$ cat config.mk
export PLATFORM = asap7
export DESIGN_NAME = ahb_master_arb
export DESIGN_NICKNAME = d
export VERILOG_FILES = /design/src/rtl/ahb_master_arb.sv
export SDC_FILE = /design/constraint.sdc
export NUM_CORES = 1
export LEC_CHECK = 0
export CORE_ASPECT_RATIO = 1.5
export CORE_MARGIN = 2.5
export CORE_UTILIZATION = 40
export CORNER = TC
export DETAILED_ROUTE_END_ITERATION = 10
export DONT_BUFFER_PORTS = 1
export PLACE_DENSITY_LB_ADDON = 0.1
export SYNTH_ARGS = -nofsm -noshare
export SYNTH_HDL_FRONTEND = slang
export SYNTH_SLANG_ARGS = --single-unit
$ cat constraint.sdc
# times in ps, capacitances in fF
create_clock -name Hclk -period 400 [get_ports Hclk]
set_clock_uncertainty 15 [all_clocks]
set_input_delay 40 -clock Hclk [delete_from_list [all_inputs] [get_ports Hclk]]
set_output_delay 40 -clock Hclk [all_outputs]
set_load 1 [all_outputs]
$ cat src/rtl/ahb_master_arb.sv
// rtl/ahb_master_arb.sv - two-requester AHB master with round-robin arbitration
// Define ARB_FIXED_PRIORITY_EN to make requester 0 win every contested arbitration.
module ahb_master_arb #(
  parameter int HSIZE  = 2,
  parameter int MAXLEN = 4
) (
  input  logic        Hclk,
  input  logic        Hresetn,
  input  logic [1:0]  req,
  input  logic [1:0]  cmd_wr,
  input  logic [63:0] cmd_addr,
  input  logic [5:0]  cmd_len,
  input  logic [63:0] cmd_wdata,
  output logic [1:0]  gnt,
  output logic [1:0]  wd_pop,
  output logic        rd_valid,
  output logic [31:0] rd_data,
  output logic        rd_id,
  output logic [1:0]  done,
  output logic [31:0] Haddr,
  output logic [31:0] Hwdata,
  output logic        Hwrite,
  output logic        Hreadyin,
  output logic [1:0]  Htrans,
  output logic [2:0]  Hsize,
  output logic [2:0]  Hburst,
  input  logic        Hreadyout,
  input  logic [31:0] Hrdata
);

  typedef enum logic [1:0] {S_IDLE, S_ADDR, S_BURST, S_LAST} state_t;

  localparam logic [31:0] ADDR_INC   = 32'd1 << HSIZE;
  localparam logic [2:0]  MAX_LEN_M1 = 3'(MAXLEN - 1);

  state_t      r_state;
  logic [1:0]  r_gnt;
  logic        r_gidx;
  logic        r_rr_ptr;
  logic [2:0]  r_left;
  logic [31:0] r_haddr;
  logic [31:0] r_hwdata;
  logic        r_hwrite;
  logic        r_hreadyin;
  logic [1:0]  r_htrans;
  logic [2:0]  r_hburst;
  logic        r_rd_valid;
  logic [31:0] r_rd_data;
  logic        r_rd_id;
  logic [1:0]  r_done;

  logic        w_pick;
  logic [2:0]  w_len_raw;
  logic [2:0]  w_len;
  logic        w_addr_phase;

  always_comb begin
    w_pick = req[1] & ~req[0];
    if (&req) begin
`ifdef ARB_FIXED_PRIORITY_EN
      w_pick = 1'b0;
`else
      w_pick = r_rr_ptr;
`endif
    end
  end

  assign w_len_raw    = w_pick ? cmd_len[5:3] : cmd_len[2:0];
  assign w_len        = (w_len_raw > MAX_LEN_M1) ? MAX_LEN_M1 : w_len_raw;
  assign w_addr_phase = (r_state == S_ADDR) || (r_state == S_BURST);

  // Combinational so the requester can present its next beat on the following cycle.
  assign wd_pop = (w_addr_phase && r_hwrite && Hreadyout) ? r_gnt : 2'b00;

  always_ff @(posedge Hclk or negedge Hresetn) begin
    if (!Hresetn) begin
      r_state    <= S_IDLE;
      r_gnt      <= 2'b00;
      r_gidx     <= 1'b0;
      r_rr_ptr   <= 1'b0;
      r_left     <= 3'd0;
      r_haddr    <= 32'd0;
      r_hwdata   <= 32'd0;
      r_hwrite   <= 1'b0;
      r_hreadyin <= 1'b0;
      r_htrans   <= 2'b00;
      r_hburst   <= 3'b000;
      r_rd_valid <= 1'b0;
      r_rd_data  <= 32'd0;
      r_rd_id    <= 1'b0;
      r_done     <= 2'b00;
    end else begin
      r_hreadyin <= 1'b1;
      r_rd_valid <= 1'b0;
      r_done     <= 2'b00;
      case (r_state)
        S_IDLE: begin
          if (|req) begin
            r_gidx   <= w_pick;
            r_gnt    <= w_pick ? 2'b10 : 2'b01;
            r_haddr  <= w_pick ? cmd_addr[63:32] : cmd_addr[31:0];
            r_hwrite <= cmd_wr[w_pick];
            r_left   <= w_len;
            r_hburst <= (w_len == 3'd0) ? 3'b000 : 3'b001;
            r_htrans <= 2'b10;
            r_state  <= S_ADDR;
          end
        end
        S_ADDR, S_BURST: begin
          if (Hreadyout) begin
            // In BURST the previous beat's data phase completes alongside this address phase.
            if (r_state == S_BURST && !r_hwrite) begin
              r_rd_valid <= 1'b1;
              r_rd_data  <= Hrdata;
              r_rd_id    <= r_gidx;
            end
            if (r_hwrite) begin
              r_hwdata <= r_gidx ? cmd_wdata[63:32] : cmd_wdata[31:0];
            end
            r_haddr <= r_haddr + ADDR_INC;
            if (r_left == 3'd0) begin
              r_htrans <= 2'b00;
              r_state  <= S_LAST;
            end else begin
              r_left   <= r_left - 3'd1;
              r_htrans <= 2'b11;
              r_state  <= S_BURST;
            end
          end
        end
        S_LAST: begin
          if (Hreadyout) begin
            if (!r_hwrite) begin
              r_rd_valid <= 1'b1;
              r_rd_data  <= Hrdata;
              r_rd_id    <= r_gidx;
            end
            r_done   <= r_gnt;
            r_gnt    <= 2'b00;
            r_rr_ptr <= ~r_gidx;
            r_state  <= S_IDLE;
          end
        end
        default: r_state <= S_IDLE;
      endcase
    end
  end

  assign gnt      = r_gnt;
  assign rd_valid = r_rd_valid;
  assign rd_data  = r_rd_data;
  assign rd_id    = r_rd_id;
  assign done     = r_done;
  assign Haddr    = r_haddr;
  assign Hwdata   = r_hwdata;
  assign Hwrite   = r_hwrite;
  assign Hreadyin = r_hreadyin;
  assign Htrans   = r_htrans;
  assign Hsize    = 3'(HSIZE);
  assign Hburst   = r_hburst;

endmodule

* Word-level counts from Yosys, hierarchy flattened
Cells that the tools add are included.
Operators by class: add/subtract/negate cells 2, magnitude comparators 2, equal/unequal tests 9, muxes and demuxes 45, bitwise operators 3, reductions and logical operators 22
Operators by type and width (number):
- $mux 32 | 8
- $pmux 32 s2 | 2
- $add 32x3->32 const B | 1
- $mux 2 | 11
- $mux 3 | 5
- $mux 1 | 13
- $ne 2x2->1 const B | 6
- $reduce_and 3->1 | 4
- $pmux 2 s2 | 2
- $logic_not 3->1 | 2
- $pmux 2 s3 | 1
- $pmux 3 s2 | 1
- $reduce_and 2->1 | 3
- $reduce_bool 2->1 | 3
- $reduce_and 5->1 | 1
- $eq 2x2->1 const B | 2
- $pmux 1 s2 | 2
- $reduce_and 4->1 | 1
- $reduce_or 2->1 | 2
- $gt 3x2->1 const B | 1
- $logic_and 1x1->1 | 3
- $sub 3x1->3 const B | 1
- $eq 2x1->1 const B | 1
- $logic_not 2->1 | 1
- 5 further kinds | 6
Storage, ports and cells: register bits after elaboration 116, input port bits 173, output and inout port bits 114

* Longest topological paths before layout
Gate-level depths: netlist of run 1.
word-level depth 8, gate-level depth with buffers 7, mapped depth without buffers 5

* Worst setup path before layout of run 1
Ideal clock, no wire load.
path type register -> register, start reg r_haddr[5], in the netlist Haddr[5], end reg r_haddr[22], in the netlist Haddr[22], arrival 300.2 ps, required time 356.6 ps, setup slack 56.5 ps, stages on the path, launching flop included 7, buffers on the path 1, clock period less this slack 343.5 ps, cell sequence DFFASRHQNx1 > OR5x1 > BUFx3 > OR3x1 > OR4x2 > OA211x2 > AOI221x1
On the way: word-level cells in the longest chain between the ends 3
RTL lines:
- start: declaration | line 41 | logic [31:0] r_haddr;
- start signal: assignment | line 101 | r_haddr <= w_pick ? cmd_addr[63:32] : cmd_addr[31:0];
- start signal: assignment | line 120 | r_haddr <= r_haddr + ADDR_INC;
- $add 32x3->32 | line 120
- $mux 32 | line 110 | if (Hreadyout) begin
- $pmux 32 s2 | line 96 | case (r_state)
Every way passes these cells. The select of a mux whose other input is x is not followed. A chain may end at the register's enable or synchronous reset.

* Final worst setup path of run 1
start reg r_state[0], end out wd_pop[1]
On the way: word-level cells in the longest chain between the ends 5, elaborated cells between the ends (all ways) 6, classes of those cells 2 x eq/ne; 1 x mux; 3 x reduce/logical
RTL lines:
- start: declaration | line 36 | state_t r_state;
- start signal: assignment | line 77 | r_state <= S_IDLE;
- start signal: assignment | line 106 | r_state <= S_ADDR;
- start signal: assignment | line 123 | r_state <= S_LAST;
- $eq 2x1->1 / $eq 2x2->1 (equally long branches) | line 70 | assign w_addr_phase = (r_state == S_ADDR) || (r_state == S_BURST);
- $logic_or 1x1->1 (*) | line 70
- $logic_and 1x1->1 (*) (2 in a row) | line 73 | assign wd_pop = (w_addr_phase && r_hwrite && Hreadyout) ? r_gnt : 2'b00;
- $mux 2 (*) | line 73
- end: declaration | line 15 | output logic [1:0] wd_pop,
Every way passes the cells marked *; elsewhere a longest branch is shown, timed or not.

==> results of run 1 <==
[critical path: stages, from the launching register on]
cell	delay (ps)
DFFASRHQNx1	84
XOR2x2	51
AND3x2	67
AND2x2	39
[worst min-delay path by stage]
stage                       startpoint                     end  depth (start not counted)  slack [ps]
final                     cmd_addr[58]   Haddr[26]$_DFFE_PN0P_                          5           5
after global routing      cmd_addr[38]    Haddr[6]$_DFFE_PN0P_                          4           2
after CTS                    Hreadyout  r_state[1]$_DFFE_PN0P_                          3         -35
after detailed placement       Hresetn  Hwdata[24]$_DFFE_PN0P_                          0           8
after global placement         Hresetn  Hwdata[19]$_DFFE_PN0P_                          0           8
after floorplan                Hresetn    Haddr[0]$_DFFE_PN0P_                          0           4
[cells in the final DEF (no fill, tap or decap), drive strengths merged, types with 30 or more instances in the layout]
cell and count:
OA21 30, INV 149, AO21 85, AND3 30, BUF 435, OA211 44
DFFASRHQN 114, NAND2 47, TIEHI 116, NOR2 41, AOI21 41
[cell type report]
type                    count  area, µm²
clock inverters             6     0.4666
well taps                 140      4.082
multi-input cells         441      44.69
fillers                  1162      101.5
clock buffers              26      4.855
repair buffers            409      30.52
inverters                 143      6.255
flip-flops and latches    114      43.22
tie cells                 120      5.249
[cells in the mapped netlist, drive strengths merged]
library cell / n
AND2: 12
AND3: 30
AO21: 85
AO221: 4
AO222: 2
AO32: 2
AOI21: 41
AOI22: 11
AOI221: 3
BUF: 56
DFFASRHQN: 114
INV: 143
NAND2: 47
NOR2: 41
OA21: 30
OA211: 44
OA22: 5
OAI21: 24
OAI22: 2
OR2: 7
OR3: 24
OR4: 19
OR5: 6
TIEHI: 1
TIELO: 1
XNOR2: 1
XOR2: 1
[through the flow]
step / area (µm²) / std cells / total power, mW
6_report: 139.3 / 1399 / 2.464
5_1_grt: 139.3 / 1399 / 2.567
4_1_cts: 125.6 / 1211 / 2.371
3_5_place_dp: 105.3 / 976 / 1.781
3_3_place_gp: 105.3 / 976 / 1.770
2_1_floorplan: 103.5 / 874 / 1.637
[power breakdown]
part / switching, mW / internal (mW)
clock network: 0.142 / 0.251
registers: 0.148 / 0.581
logic: 0.684 / 0.658
total: 0.974 / 1.49
[cell families (layout without fill, tap and decap cells)]
group           after synthesis  after routing  share of synthesized area [%]
buf+inv                     199            584                          10.54
simple gates                186            186                          17.02
compound gates              253            253                          28.08
other cells                   2            120                        0.08895
flops                       114            114                          43.94
xor+xnor                      2              2                         0.3262
[registers in the layout, summed over array words and instances (netlist names)]
register	flops
Haddr	32
Hburst	1
Hreadyin	1
Htrans	2
Hwdata	32
Hwrite	1
done	2
gnt	2
r_gidx	1
r_left	3
r_rr_ptr	1
r_state	2
rd_data	32
rd_id	1
rd_valid	1
[what timing repair did]
action	4_1_cts	5_1_grt
endpoints found under the setup margin	2	0
hold buffers	203	188
hold endpoints to repair	225	111
[per-layer routing]
layer / track usage [%] / vias to the layer above / share of wire [%]
M1: - / 3387 / -
M2: 14.74 / 4901 / 31
M3: 16.37 / 738 / 47
M4: 6.961 / 132 / 16
M5: 3.317 / 0 / 5.4
M6: 0 / 0 / 0
M7: 0 / - / 0
==> flow_metrics.tcl, run 1 <==
set metrics [dict create \
    status "finished clean" \
    drc 0 \
    critPathLaunch "r_state[0]$_DFFE_PN0P_" \
    wl_m2_mm 1.038 \
    reg2reg_depth 8 \
    place_ws_ps 55.42 \
    ys_seq_area_share_pct 43.94 \
    layout-drive-gt1-share_pct 43.29 \
    fin_util_pct 57.85 \
    cellLeakagePower_nw 99.54 \
    rows 70 \
    setup_violations 0 \
    route.m4.wl_um 524 \
    hpwl_mm 2.340 \
    cp-endpoint "wd_pop[1]" \
    yosys_warnings 1 \
    ant_nets 0 \
    max_cap_viol_count 0 \
    cp.arrival_ps 330 \
    slew_viol_final 0 \
    dieArea_um2 430.9 \
    hp-class "in2reg" \
    ios 287 \
    maxSlewHeadroom_pct 26.09 \
    grt_usage_pct 8.389 \
    rr_endpoint "Haddr[25]$_DFFE_PN0P_" \
    core_area_um2 240.9 \
    period_share_pct 96.26 \
    grt_pass1_vias 7900 \
    rr_startpoint "Haddr[9]$_DFFE_PN0P_" \
    r2r_slack_ps 24 \
    cp-start-kind "register" \
    avgSynthCellArea_um2 0.1301 \
    io_buffers 0 \
    worst_pin_slew_ps 236.5 \
    clockBufferDepth 2 \
    synth-seq-cells 114 \
    fin_setup_tns_ps 0 \
    whs_ps 5.215 \
    rsz0062_at_grt "no" \
    overflow 0 \
    grt_max_degree 115 \
    htreeDepth 4 \
    synth_top_cell_by_area "DFFASRHQNx1" \
    ys_types 29 \
    gp_congestion 0.5430 \
    cellPowerDensity_nw_per_um2 17690 \
    nets 1419 \
    cp_max_fo 34 \
    max_freq_mhz 2597 \
    cts_setup_buffers 0 \
    tritoncts "done" \
    root_buffer "BUFx4" \
    antennaDiodeCount 0 \
    synthTopCellsByArea "DFFASRHQNx1, AO21x1, INVx1" \
    ir_drop_mv 6.393 \
    clock-sinks 114 \
    synthesis.area_um2 98.34 \
    yosysTopAreaCellShare_pct 43.94 \
    wl_per_cell_um 2.371 \
    die_width_um 17.80 \
    initial_core_util_pct 40.83 \
    path_clk_slew_ps 15 \
    cp.required_ps 345 \
    crit_type "reg2out" \
    drt_first_pass_iters 4 \
    clk_latency_ps 83 \
    avgViaCountPerCell 6.546 \
    area_growth_pct 41.67 \
    drt_iter0_markers 156 \
    die-height_um 24.20 \
    finalCriticalPeriod_ps 385.1 \
    wl_m3_mm 1.575 \
    hold_viol_final 0 \
    synth_cells 756 \
    grt_first_pass_wirelength_mm 4.559 \
    wl_mm 3.317 \
    num_vias 9158 \
    numCtsBuffers 17 \
    critPathCaptureType "output pin" \
    worst_slack_ps 14.94 \
]
(Power assumes the default switching activity.)
==> inputs of run 2 (changes only) <==
- REMOVE_ABC_BUFFERS: not set -> 1
==> flow_metrics.tcl, run 2 (synthesized netlist as in run 1, its figures left out) <==
set metrics [dict create \
    status "finished clean" \
    gp_congestion 0.5522 \
    num_vias 9200 \
    overflow 0 \
    max_cap_viol_count 0 \
    initial_core_util_pct 40.83 \
    grt_first_pass_wirelength_mm 4.556 \
    layout-drive-gt1-share_pct 43.33 \
    final_cell_mix "BUFx2, INVx1, TIEHIx1" \
    hp-class "in2reg" \
    rsz0062_at_grt "no" \
    numCtsBuffers 17 \
    die-height_um 24.20 \
    rows 70 \
    tritoncts "done" \
    core_area_um2 240.9 \
    cp.arrival_ps 419 \
    max_freq_mhz 2700 \
    io_buffers 0 \
    ios 287 \
    maxSlewHeadroom_pct 20.57 \
    dieArea_um2 430.9 \
    place_ws_ps 49.19 \
    wl_mm 3.328 \
    crit_type "reg2reg" \
    root_buffer "BUFx4" \
    hpwl_mm 2.323 \
    critPathCaptureType "register" \
    dp_cells 974 \
    cp-start-kind "register" \
    clk_latency_ps 85 \
    finalCriticalPeriod_ps 370.4 \
    drt_first_pass_iters 4 \
    slew_viol_final 0 \
    ant_nets 0 \
    area_growth_pct 41.32 \
    period_share_pct 92.60 \
    cellPowerDensity_nw_per_um2 17430 \
    cts_setup_buffers 0 \
    cellLeakagePower_nw 98.80 \
    cp.required_ps 449 \
    grt_usage_pct 8.447 \
    hold_viol_final 0 \
    worst_slack_ps 29.61 \
    drt_iter0_markers 136 \
    htreeDepth 4 \
    nets 1421 \
    die_width_um 17.80 \
    placed_area_um2 105.2 \
    final_cells 1400 \
    wl_per_cell_um 2.377 \
    path_clk_slew_ps 16 \
    antennaDiodeCount 0 \
    grt_pass1_vias 7887 \
    worst_pin_slew_ps 254.2 \
    setup_violations 0 \
    whs_ps 2.719 \
    cp_max_fo 13 \
    grt_max_degree 115 \
    drc 0 \
    clockBufferDepth 2 \
    clock-sinks 114 \
    ir_drop_mv 5.956 \
    n_fill_cell 1252 \
    avgViaCountPerCell 6.571 \
    final_cell_area_um2 139.0 \
    final_common_cell "BUFx2" \
]
-- run 2: cell types whose count changed in the layout (fill, tap and decap cells not counted), sizes merged --
cell	change
BUF	-1
INV	+2
-- run 2: final cells by class --
| cell class | instances | area, µm² | share of cell area [%] |
|---|---|---|---|
| Multi-Input combinational cell | 441 | 44.79 | 32.23 |
| Sequential cell | 114 | 43.22 | 31.10 |
| Timing Repair Buffer | 411 | 30.69 | 22.08 |
| Inverter | 143 | 6.255 | 4.501 |
| Tie cell | 120 | 5.249 | 3.777 |
| Tap cell | 140 | 4.082 | 2.937 |
| Clock buffer | 23 | 4.039 | 2.906 |
| Clock inverter | 8 | 0.6561 | 0.4721 |
-- run 2: metal layers --
layer	vias up	share of wire [%]	routed length [µm]	GRT usage, %
M4	157	14	468	6.349
M6	0	0	0	0
M2	4926	33	1106	15.26
M3	727	45	1514	15.87
M1	3390	-	-	-
M5	0	7.2	238	4.368
M7	-	0	0	0
-- run 2: worst max-delay path: stages (launching register included) --
cell and delay (ps):
DFFASRHQNx1 81, OR5x1 61, OR3x1 37, BUFx3 31, OR4x1 45, AO21x1 23
BUFx2 20, AOI22x1 13, BUFx2 21
-- run 2: report_power, final --
| part | total [mW] | internal, mW | switching, mW |
|---|---|---|---|
| clock network | 0.355 | 0.211 | 0.144 |
| logic | 1.34 | 0.656 | 0.680 |
| registers | 0.731 | 0.581 | 0.150 |
| total | 2.42 | 1.45 | 0.974 |
-- run 2: path summary, 6_finish.rpt --
path	from	end	slack (ps)	cells past startpoint
max	Haddr[5]$_DFFE_PN0P_	Haddr[25]$_DFFE_PN0P_	30	8
min	cmd_addr[54]	Haddr[22]$_DFFE_PN0P_	3	5
max reg2reg	Haddr[5]$_DFFE_PN0P_	Haddr[25]$_DFFE_PN0P_	30	8
min reg2reg	gnt[1]$_DFFE_PN0P_	done[1]$_DFF_PN0_	40	1
max in group asynchronous	Hresetn	r_left[0]$_DFFE_PN0P_	258	5
min in group asynchronous	Hresetn	Hwdata[0]$_DFFE_PN0P_	16	5
-- run 2: per-stage QoR --
stage	utilization, %	TNS [ps]	total power [mW]
CTS	51.85	0	2.328
floorplan	-	-1330	1.585
global placement	43.66	0	1.765
global route	57.70	0	2.525
detailed placement	43.66	0	1.777
finish	57.70	0	2.422
-- run 2: what timing repair did --
action / in CTS / in global routing
hold buffers: 203 / 192
setup endpoints to repair: 2 / 2
endpoints found under the hold margin: 226 / 107
==> inputs of run 3 (changes only) <==
- clock period: 400 -> 320 ps (I/O delays scaled with it)
==> flow_metrics.tcl, run 3 (synthesized netlist as in run 1, its figures left out) <==
set metrics [dict create \
    area_growth_pct 51.77 \
    setup_violations 7 \
    ios 287 \
    route.m4.wl_um 480 \
    power.share.clock_pct 15.0 \
    cellPowerDensity_nw_per_um2 21530 \
    final_common_cell "BUFx2" \
    worstHoldStart "cmd_len[4]" \
    nets 1537 \
    layout-drive-gt1-share_pct 48.51 \
    rows 70 \
    core_area_um2 240.9 \
    hpwl_mm 2.368 \
    cp_slowest_cell "OR5x2" \
    worst_slack_ps -8.445 \
    fin_setup_tns_ps -32.53 \
    grt_pass1_vias 7997 \
    ant_nets 0 \
    final_cells 1517 \
    cp.required_ps 380 \
    numCtsBuffers 17 \
    r2r_slack_ps -8 \
    drt_first_pass_iters 4 \
    placed_area_um2 108.6 \
    num_vias 9733 \
    combPwrFrac_pct 57.7 \
    wl_m3_mm 1.705 \
    grt_usage_pct 8.719 \
    rsz0062_at_grt "yes" \
    final_cell_area_um2 149.3 \
    wl_per_cell_um 2.351 \
    cp_cell_sequence "OR5x2 -> OR3x2 -> BUFx6f -> OR3x1 -> OA211x2 -> AO221x1" \
    path_delay_family "simple AND/OR/NAND/NOR gates" \
    min_delay_path_depth 4 \
    crit_type "reg2reg" \
    path_clk_slew_ps 14 \
    period_share_pct 102.6 \
    max_freq_mhz 3045 \
    slew_viol_final 0 \
    critPathMaxStageDelay_ps 67 \
    initial_core_util_pct 40.83 \
    gp_congestion 0.5548 \
    grt_max_degree 115 \
    clockBufferDepth 2 \
    cellLeakagePower_nw 112.1 \
    status "finished with violations" \
    avgViaCountPerCell 6.416 \
    clk_latency_ps 84 \
    path_buf_inv 1 \
    internal_power_mw 1.938 \
    wl_mm 3.566 \
    max_cap_viol_count 0 \
    switching_share_pct 39.66 \
    min_to "Hburst[0]$_DFFE_PN0P_" \
    tritoncts "done" \
    root_buffer "BUFx4" \
    dieArea_um2 430.9 \
    rr_startpoint "Haddr[6]$_DFFE_PN0P_" \
    rr_endpoint "Haddr[19]$_DFFE_PN0P_" \
    io_buffers 0 \
    die-height_um 24.20 \
    finalCriticalPeriod_ps 328.4 \
    die_width_um 17.80 \
    drt_iter0_markers 209 \
    maxSlewHeadroom_pct 24.02 \
    final_cell_mix "BUFx2, INVx1, TIEHIx1" \
    ir_drop_mv 9.186 \
    cp-start-kind "register" \
    antennaDiodeCount 0 \
    clock-sinks 114 \
    overflow 0 \
    pwr-share-seq_pct 27.3 \
    critPathCaptureType "register" \
    hp-class "in2reg" \
    worst_pin_slew_ps 243.1 \
    violations "setup timing" \
    wl_m2_mm 1.142 \
    cp.arrival_ps 389 \
    place_ws_ps -23.73 \
    p_switching_mw 1.274 \
    cp_max_fo 5 \
    grt_first_pass_wirelength_mm 4.688 \
    dp_cells 1009 \
    htreeDepth 4 \
    hold_viol_final 0 \
    drc 0 \
    reg2reg_depth 6 \
]
## run 3: cell count changes in the layout (fill, tap and decap cells not counted), sizes merged
cell,delta
BUF,+115
INV,+2
## run 3: worst min-delay path: cells and delay by family
family / cells / cell delay (ps)
buffers and inverters: 2 / 33
AO/OA/AOI/OAI: 2 / 47
## run 3: layout make-up
class,instances,area (µm²)
multi-input cells,441,45.05
inverters,143,6.269
well taps,140,4.082
fillers,1139,91.61
tie cells,120,5.249
repair buffers,527,40.21
clock buffers,22,4.301
flip-flops and latches,114,43.22
clock inverters,10,0.8748
## run 3: repair_timing
item	4_1_cts	5_1_grt
endpoints found under the hold margin	227	96
setup buffers	5	5
hold buffers	210	254
pin swaps	5	11
gates cloned	1	2
setup endpoints to repair	18	18
## run 3: routing by layer
| layer | vias up | global-route usage [%] | share of wire, % |
|---|---|---|---|
| M7 | - | 0 | 0 |
| M6 | 0 | 0 | 0 |
| M5 | 0 | 3.833 | 6.7 |
| M4 | 154 | 6.277 | 13 |
| M3 | 787 | 17.00 | 48 |
| M2 | 5169 | 15.86 | 32 |
| M1 | 3623 | - | - |
## run 3: through the flow
stage               total power, mW  hold slack, ps  utilization, %
finish                        3.213          0.1134           61.97
global route                  3.342          -6.044           61.97
CTS                           3.029          -51.26           53.95
detailed placement            2.314          0.3040           45.10
global placement              2.297         -0.6016           45.10
floorplan                     1.981          -4.163               -
## run 3: power by group through the flow
stage	clock [mW]	sequential [mW]	combinational, mW
floorplan	0	0.934	1.05
global placement	0	0.878	1.42
detailed placement	0	0.882	1.43
CTS	0.488	0.874	1.67
global route	0.503	0.890	1.95
finish	0.482	0.878	1.85
## run 3: worst max-delay path by stage
stage                           start               endpoint  slack [ps]  cells past startpoint
2_1_floorplan  r_state[0]$_DFFE_PN0P_  Haddr[19]$_DFFE_PN0P_        -134                      5
3_3_place_gp     Haddr[6]$_DFFE_PN0P_  Haddr[19]$_DFFE_PN0P_         -20                      6
3_5_place_dp     Haddr[6]$_DFFE_PN0P_  Haddr[21]$_DFFE_PN0P_         -24                      6
4_1_cts          Haddr[2]$_DFFE_PN0P_  Haddr[19]$_DFFE_PN0P_         -11                      6
5_1_grt          Haddr[6]$_DFFE_PN0P_  Haddr[19]$_DFFE_PN0P_         -14                      6
6_report         Haddr[6]$_DFFE_PN0P_  Haddr[19]$_DFFE_PN0P_          -8                      6
